**config.mk**
```make
export PLATFORM = asap7
export DESIGN_NAME = uart_rx_fifo
export DESIGN_NICKNAME = d
export VERILOG_FILES = /design/src/rtl/uart_rx_fifo.sv
export SDC_FILE = /design/constraint.sdc
export NUM_CORES = 1
export LEC_CHECK = 0
export BUFFER_PORTS_ARGS = -buffer_cell BUFx2_ASAP7_75t_R
export CAP_MARGIN = 20
export CORE_UTILIZATION = 25
export CORNER = TC
export DETAILED_ROUTE_END_ITERATION = 8
export PLACE_DENSITY_LB_ADDON = 0.2
export SKIP_LAST_GASP = 1
export SLEW_MARGIN = 25
export SYNTH_ARGS = -nofsm -noshare
export SYNTH_HDL_FRONTEND = slang
export SYNTH_SLANG_ARGS = --single-unit
```
**constraint.sdc**
```tcl
# times in ps, capacitances in fF
create_clock -name clk -period 348 [get_ports clk]
set_clock_uncertainty 15 [all_clocks]
set_input_delay 69.6 -clock clk [delete_from_list [all_inputs] [get_ports clk]]
set_output_delay 69.6 -clock clk [all_outputs]
set_load 0.5 [all_outputs]
```
**src/rtl/uart_rx_fifo.sv**
```systemverilog
// uart_rx_fifo: byte FIFO behind a UART receiver.
// First-word-fall-through read side, sticky overflow flag, level interrupt.
module uart_rx_fifo #(
    parameter int DEPTH_LOG2 = 4,
    parameter int IRQ_THRESH = 1
) (
    input  logic                  clk,
    input  logic                  reset,
    input  logic                  rx_end,
    input  logic [7:0]            rx_data,
    input  logic                  rd_en,
    input  logic                  flush,
    input  logic                  ovf_clr,
    output logic [7:0]            rd_data,
    output logic                  empty,
    output logic                  full,
    output logic [DEPTH_LOG2:0]   count,
    output logic                  ovf,
    output logic                  rx_irq
);

    localparam int DEPTH = 1 << DEPTH_LOG2;
    localparam logic [DEPTH_LOG2:0] FULL_CNT = (DEPTH_LOG2 + 1)'(DEPTH);
    localparam logic [DEPTH_LOG2:0] THRESH = (DEPTH_LOG2 + 1)'(IRQ_THRESH);
    localparam logic [DEPTH_LOG2:0] CNT_ONE = (DEPTH_LOG2 + 1)'(1);
    localparam logic [DEPTH_LOG2-1:0] PTR_ONE = DEPTH_LOG2'(1);

    logic [7:0]            mem [DEPTH];
    logic [DEPTH_LOG2-1:0] wr_ptr;
    logic [DEPTH_LOG2-1:0] rd_ptr;
    logic                  pop;
    logic                  wr;
    logic                  drop;

    // A pop frees a slot in the same cycle, so a full FIFO can still accept.
    always_comb begin
        pop  = rd_en & ~empty;
        wr   = rx_end & (~full | pop);
        drop = rx_end & full & ~pop;
    end

    assign empty   = (count == '0);
    assign full    = (count == FULL_CNT);
    assign rx_irq  = (count >= THRESH);
    assign rd_data = mem[rd_ptr];

    // Pointers and occupancy; flush discards contents but not the ovf history.
    always_ff @(posedge clk) begin
        if (!reset) begin
            wr_ptr <= '0;
            rd_ptr <= '0;
            count  <= '0;
        end else if (flush) begin
            wr_ptr <= '0;
            rd_ptr <= '0;
            count  <= '0;
        end else begin
            if (wr) begin
                wr_ptr <= wr_ptr + PTR_ONE;
            end
            if (pop) begin
                rd_ptr <= rd_ptr + PTR_ONE;
            end
            if (wr && !pop) begin
                count <= count + CNT_ONE;
            end else if (pop && !wr) begin
                count <= count - CNT_ONE;
            end
        end
    end

    // Sticky overflow: a new drop outranks a clear in the same cycle.
    always_ff @(posedge clk) begin
        if (!reset) begin
            ovf <= 1'b0;
        end else if (drop) begin
            ovf <= 1'b1;
        end else if (ovf_clr) begin
            ovf <= 1'b0;
        end
    end

    // Storage array is deliberately left unreset.
    always_ff @(posedge clk) begin
        if (reset && !flush && wr) begin
            mem[wr_ptr] <= rx_data;
        end
    end

endmodule

```
# After elaboration in Yosys (flattened, before gate mapping)
# Memory sizes are Yosys's and may differ from the RTL's. A register that Yosys moved wholly into a read port is not among the register bits.
# Cells that the tools add are included.
# word_totals
regBits,14
latchBits,0
mem_bits_rw,128
romBits,0
in_bits,14
out_inout_bits,17
wordCells,39
memories,1
# op_classes
addsub,4
multipliers,0
div,0
magnitude_cmp,1
n_eq_ne,1
shifts,0
mux,8
bitwise,9
n_reduce_logical,11
# mem_list
memory,depth,word_bits,read_ports,rd_ports_with_merged_regs,wr,line_no,rtl
mem,16,8,1,1,1,28,logic [7:0] mem [DEPTH];
# op_table
op,n
5-bit 2-to-1 mux,2
"4-bit by 1-bit adder with 4-bit output, second input constant",2
4-bit 2-to-1 mux,2
"5-bit by 1-bit adder with 5-bit output, second input constant",1
"5-bit == test, second input constant",1
"5-bit by 1-bit >= comparator with 1-bit output, second input constant",1
5-bit zero test,1
"5-bit by 1-bit subtractor with 5-bit output, second input constant",1
1-bit AND,4
1-bit logical AND,4
1-bit 2-to-1 mux,4
1-bit NOT,4
2-bit nonzero test,2
1-bit zero test,3
2-bit OR reduction,1
1-bit OR,1

# Depth between registers and ports, before layout
# Gate-level depths: netlist of run 1.
# depth
depth_word,9
depth_mapped,9
mapped_depth_nobuf,5

# Worst setup path after synthesis of run 1
# No wires, ideal clock.
# synth_timing
path_kind,register to output
startpoint,register (tool-made name)
endpoint,output rd_data[6]
arrival_ps,238.3
t_required_ps,263.4
slack_ps,25.1
path_stages_with_launch,7
path_buffers,2
path_cell_list,DFFHQNx1 > BUFx2 > BUFx2 > OA211x2 > OR3x1 > AND3x1 > AO21x1
# synth_lines
item,line_no,rtl
to (decl),14,"output logic [7:0] rd_data,"

==> results of run 1 <==
## logic make-up after synthesis
group,Yosys count,share of synthesized area [%]
and+or+nand+nor,286,25.3
buffers and inverters,158,9.51
DFF,146,41.0
xor gates and xnor gates,5,0.772
AOI/OAI and AO/OA,236,23.4
## timing repair
action / 4_1_cts / 5_1_grt
hold endpoints to repair: 1 / 0
gates cloned: 0 / 0
setup buffers: 1 / 1
pin swaps: 1 / 0
endpoints found under the setup margin: 9 / 9
resized for setup: 3 / 2
hold buffers: 2 / 0
## layout by cell type, fill, tap and decap left out, types with 6 or more instances in the layout
cell      instances
BUFx3            30
OR3x1            40
NOR2x1           42
BUFx10           17
OA211x2          57
BUFx6f            6
OR4x1            11
OA21x2           84
AND3x1           19
BUFx2            32
AO21x1           72
INVx1            84
DFFHQNx1        143
INVx3             6
NAND2x1         135
OAI21x1          18
AND2x2           17
## sequential cells by signal (all words and copies together), names as in the netlist, named ones only
signal / count
mem: 128
count: 5
rd_ptr: 4
wr_ptr: 4
ovf: 1
## power by group through the flow
stage | Combinational, W | Clock, W | Sequential, W
after floorplan | 0.0000949 | 0 | 0.000556
after global placement | 0.000117 | 0 | 0.000558
after detailed placement | 0.000117 | 0 | 0.000558
after CTS | 0.000118 | 0.000505 | 0.000542
after global routing | 0.000124 | 0.000521 | 0.000542
final | 0.000117 | 0.000497 | 0.000542
## final cells by class
| type | instances | share of cell area [%] |
|---|---|---|
| clock buffers | 20 | 3.91 |
| clock inverters | 10 | 0.756 |
| inverters | 86 | 3.33 |
| multi-input cells | 527 | 45.3 |
| flip-flops and latches | 146 | 37.5 |
| well taps | 150 | 3.85 |
| repair buffers | 69 | 5.36 |
## critical path, cell delays in order (launching register included)
cell and delay [ps]:
DFFHQNx3 74, BUFx3 40, NAND2x1 12, OA211x2 41
OR3x1 34, OA21x2 20, AO21x1 23, BUFx2 20
## metal layers
metal,vias up,track usage [%],wire length [um]
M7,-,0,0
M6,0,0,0
M5,0,1.34,49
M4,28,1.37,76
M3,174,11.9,1200
M2,3798,14.6,1150
M1,2786,-,-
## worst min path at each step
stage                          from         to  slack (ps)  depth (start not counted)
after floorplan           mem[9][6]  mem[9][6]          37                          1
after global placement    mem[9][0]  mem[9][0]          39                          1
after detailed placement  mem[9][7]  mem[9][7]          39                          1
after CTS                     reset        ovf          14                          3
after global routing          reset        ovf          14                          3
final                         reset        ovf          18                          3
## through the flow
step           util [%]  total power, W  hold WS (ps)
4_1_cts            27.6         0.00117          13.8
3_3_place_gp       26.2        0.000675          38.6
3_5_place_dp       26.2        0.000675          38.9
6_report           27.7         0.00116          18.2
5_1_grt            27.7         0.00119          13.6
2_1_floorplan         -        0.000651          37.0
==> flow_summary.toml, run 1 <==
[logic_synthesis]
yosysMostFrequentCell = "DFFHQNx1"
synth_area_leaders = "DFFHQNx1 (41%), NAND2x1 (11%), OA21x2 (8.3%)"
syn-cell-area_um2 = 104
synth_nets = 845
syn_area_per_cell_um2 = 0.125
yosys-top-cells-count = "DFFHQNx1 (146), NAND2x1 (135), INVx1 (85), OA21x2 (84), AO21x1 (72)"
async_flop_share_pct = 0
yosys.area.top_type = "DFFHQNx1"
synth_ff_type = "DFFHQNx1"
ys_seq_elements = 146
synth_cells = 831
synth_cell_types = 31
ys_seq_area_share_pct = 41.0
yosysTopAreaCellShare_pct = 41.0
ys_warn_count = 1

[clocking]
cts_tree = "built"
clock-root-buffer = "BUFx4"
clk_path_buf_depth = 2
path_clk_slew_ps = 17
clkSinkCount = 146
cts_buffers = 17
cts_max_level = 4
clk_latency_ps = 86

[floorplanning]
start_util_pct = 25.2
chipWidth_um = 22.4
placementRows = 75
pin_count = 31
dieArea_um2 = 501
core_area_um2 = 411
die_h_um = 22.4

[timing]
rsz0062_at_grt = "yes"
setup_viol = 8
final.setup.tns_ps = -702
timing.slew.headroom_pct = 63.4
finalHoldViolCount = 0
max_freq_mhz = 2280
period_share_pct = 126
post-route-min-period_ps = 439
worst_pin_slew_ps = 117
slew_viol_final = 0
setup_slack_ps = -91.4

[place]
portBuffers = 30
post-place-ws_ps = -5.62
gp_congestion = 0.553
dp_hpwl_mm = 1.73
place_area_um2 = 108
dp.cells = 974

[power_and_ir_drop]
power.switching_w = 0.000279
p_sw_share_pct = 24.2
clkPwrFrac_pct = 43.0
intPower_w = 0.000876
power_density_nw_per_um2 = 10200
ir_drop_uv = 3350
power_frac_comb_pct = 10.1
p_leak_nw = 117
sequentialPowerShare_pct = 46.9

[global_route]
grt_max_degree = 41
grt_pass1_wl_mm = 3.67
grt_use_total_pct = 6.02
grt-ovfl-total = 0
grt_pass1_vias = 6083

[setup_path]
cp.required_ps = 263
rrSetupSlack_ps = 30
worstSetupPathType = "register to primary output"
start_kind = "register"
cp_data_arrival_time_ps = 355
critical_path.max_fanout = 15
rr_endpoint = "mem[14][2]"
endpoint = "rd_data[2]"
worstRegToRegCells = 7
end_kind = "primary output"
r2r_start = "count[3]"

[status]
status = "finished with violations"
violations = "setup timing"

[drt]
vias_per_cell = 6.73
drt_iter0_drc = 109
vias = 6786
ant_nets = 0
dr.pass1.iters = 4
routed_wirelength_mm = 2.48
wl_per_cell_um = 2.46
drc_errors = 0

[finish]
multiInputGateArea_um2 = 51.6
layout.cells.non_filler = 1008
ff_latch_area_um2 = 42.6
stdcell_area_um2 = 114
area_growth_syn_to_layout_pct = 9.58
drive_above_1_share_pct = 33.0
diodes = 0
final_nets = 861
filler_cell_count = 1857

[job]
max_cap_viol_count = 0

[hold_path]
hp-class = "primary input to register"
Power figures use the tool's default switching activity.
==> run 2: changes to the inputs <==
--- a/config.mk
+++ b/config.mk
@@ -7,6 +7,7 @@
 export LEC_CHECK = 0
 export BUFFER_PORTS_ARGS = -buffer_cell BUFx2_ASAP7_75t_R
 export CAP_MARGIN = 20
+export CORE_ASPECT_RATIO = 0.7
 export CORE_UTILIZATION = 25
 export CORNER = TC
 export DETAILED_ROUTE_END_ITERATION = 8
==> run 2 against run 1 <==
The run still ends with setup timing unresolved. Register-to-register slack better by 16 ps. Non-clock buffer count up 17. Utilization up 1.7 points. Clock power increased by 39%. Design area is 5.0% higher. Critical path depth is the same. Sequential cell count stayed put. Global-route usage grew 0.35 points. Wire length grew 6.4%. Highest routed layer unchanged.
==> flow_summary.toml, run 2 (synthesis gave the netlist of run 1 again) <==
[power_and_ir_drop]
p_leak_nw = 133
power_frac_comb_pct = 9.1
power.switching_w = 0.000296
sequentialPowerShare_pct = 40.1
power_density_nw_per_um2 = 11400
intPower_w = 0.00106
p_sw_share_pct = 21.8
ir_drop_uv = 3530
clkPwrFrac_pct = 50.8

[global_route]
grt-ovfl-total = 0
grt_max_degree = 39
grt_busiest_layer = "M2"
grt_pass1_vias = 6339
grt_use_total_pct = 6.37
grt_use_m2_pct = 16.9
grt_pass1_wl_mm = 3.85
use_m3_pct = 11.0
use_m4_pct = 1.64

[hold_path]
hp-class = "primary input to register"
worstHoldStart = "reset"
hold_depth = 3

[finish]
layout.cells.non_filler = 1000
stdcell_area_um2 = 119
largestRegisters = "mem: 128 flops, count: 5 flops"
ff_latch_area_um2 = 42.6
top_register = "mem"
final_cell_mix = "DFFHQNx1 (144), NAND2x1 (132), OA21x2 (84)"
drive_above_1_share_pct = 34.5
filler_cell_count = 1855
multiInputGateArea_um2 = 51.5
final_common_cell = "DFFHQNx1"
utilization_pct = 29.4
largest_register_ffs = 128
final_nets = 878
area_growth_syn_to_layout_pct = 15.0
diodes = 0

[floorplanning]
placementRows = 62
chipWidth_um = 26.4
pin_count = 31
start_util_pct = 25.5
dieArea_um2 = 502
core_area_um2 = 407
die_h_um = 19.0

[timing]
setup_slack_ps = -83.1
fin_hold_ws_ps = 20.9
worst_pin_slew_ps = 103
timing.slew.headroom_pct = 67.8
setup_viol = 8
max_freq_mhz = 2320
slew_viol_final = 0
post-route-min-period_ps = 431
finalHoldViolCount = 0
period_share_pct = 124
rsz0062_at_grt = "yes"

[drt]
drc_errors = 0
wl_per_cell_um = 2.63
ant_nets = 0
wl_m3_mm = 1.11
vias_per_cell = 7.19
wirelength_m2_mm = 1.32
vias = 7191
routed_wirelength_mm = 2.63
dr.pass1.iters = 4
m4_length_um = 143
drt_iter0_drc = 151

[clocking]
clk_latency_ps = 80
cts_tree = "built"
cts_buffers = 17
cts_max_level = 4
clk_path_buf_depth = 2
path_clk_slew_ps = 13
clkSinkCount = 146
clock-root-buffer = "BUFx8"

[job]
max_cap_viol_count = 0

[place]
place_area_um2 = 108
gp_congestion = 0.563
dp.cells = 956
portBuffers = 30
dp_hpwl_mm = 1.73

[setup_path]
cp.required_ps = 263
worstSetupPathType = "register to primary output"
worstRegToRegCells = 6
endpoint = "rd_data[1]"
critical_path.max_fanout = 19
rr_endpoint = "mem[2][4]"
end_kind = "primary output"
r2r_start = "wr_ptr[1]"
start_kind = "register"
cp_data_arrival_time_ps = 347
rrSetupSlack_ps = 46

[status]
status = "finished with violations"
violations = "setup timing"
[run 2: cell types whose count changed in the layout (fill, tap and decap cells not counted), sizes merged]
cell / delta
BUF: +24
INV: -6
[run 2: metal layers]
metal / vias up / share of wire, %
M4: 40 / 5.4
M5: 0 / 2.1
M3: 308 / 42
M1: 2821 / -
M6: 0 / 0
M2: 4022 / 50
M7: - / 0
[run 2: layout make-up]
type | count | share of cell area, %
multi-input combinational | 527 | 43.2
sequential | 146 | 35.7
timing repair buffer | 86 | 8.33
clock buffer | 27 | 6.34
inverter | 86 | 3.20
tap | 124 | 3.03
clock inverter | 4 | 0.244
[run 2: power groups by stage]
stage | logic [W] | registers (W) | clock network [W]
final | 0.000124 | 0.000545 | 0.000690
after global routing | 0.000131 | 0.000545 | 0.000715
after CTS | 0.000125 | 0.000545 | 0.000697
after detailed placement | 0.000118 | 0.000558 | 0
after global placement | 0.000118 | 0.000558 | 0
after floorplan | 0.0000949 | 0.000556 | 0
[run 2: critical path, stage by stage (launching register included)]
cell and delay, ps:
DFFHQNx2 71, BUFx3 30, BUFx12f 20, OA211x2 43, OR3x1 30, OA21x2 21, AO21x1 23, BUFx2 20
[run 2: worst min path at each step]
stage / to / slack [ps]
after CTS: ovf / 16
after floorplan: mem[9][6] / 37
after global routing: ovf / 19
after global placement: mem[6][6] / 39
after detailed placement: mem[6][6] / 39
final: ovf / 21
[run 2: stage by stage]
| step | setup TNS [ps] | setup slack, ps | total power, W |
|---|---|---|---|
| 2_1_floorplan | 0 | 25.1 | 0.000651 |
| 3_3_place_gp | -13.9 | -4.99 | 0.000676 |
| 3_5_place_dp | -15.8 | -5.12 | 0.000676 |
| 4_1_cts | -631 | -80.2 | 0.00137 |
| 5_1_grt | -707 | -91.3 | 0.00139 |
| 6_report | -625 | -83.1 | 0.00136 |
[run 2: what timing repair did]
action / in CTS / in global routing
hold buffers: 2 / 0
setup buffers: 1 / 2
resized for setup: 29 / 15
cloned: 6 / 2
setup endpoints to repair: 8 / 8
hold endpoints to repair: 1 / 0
pin swaps: 10 / 5
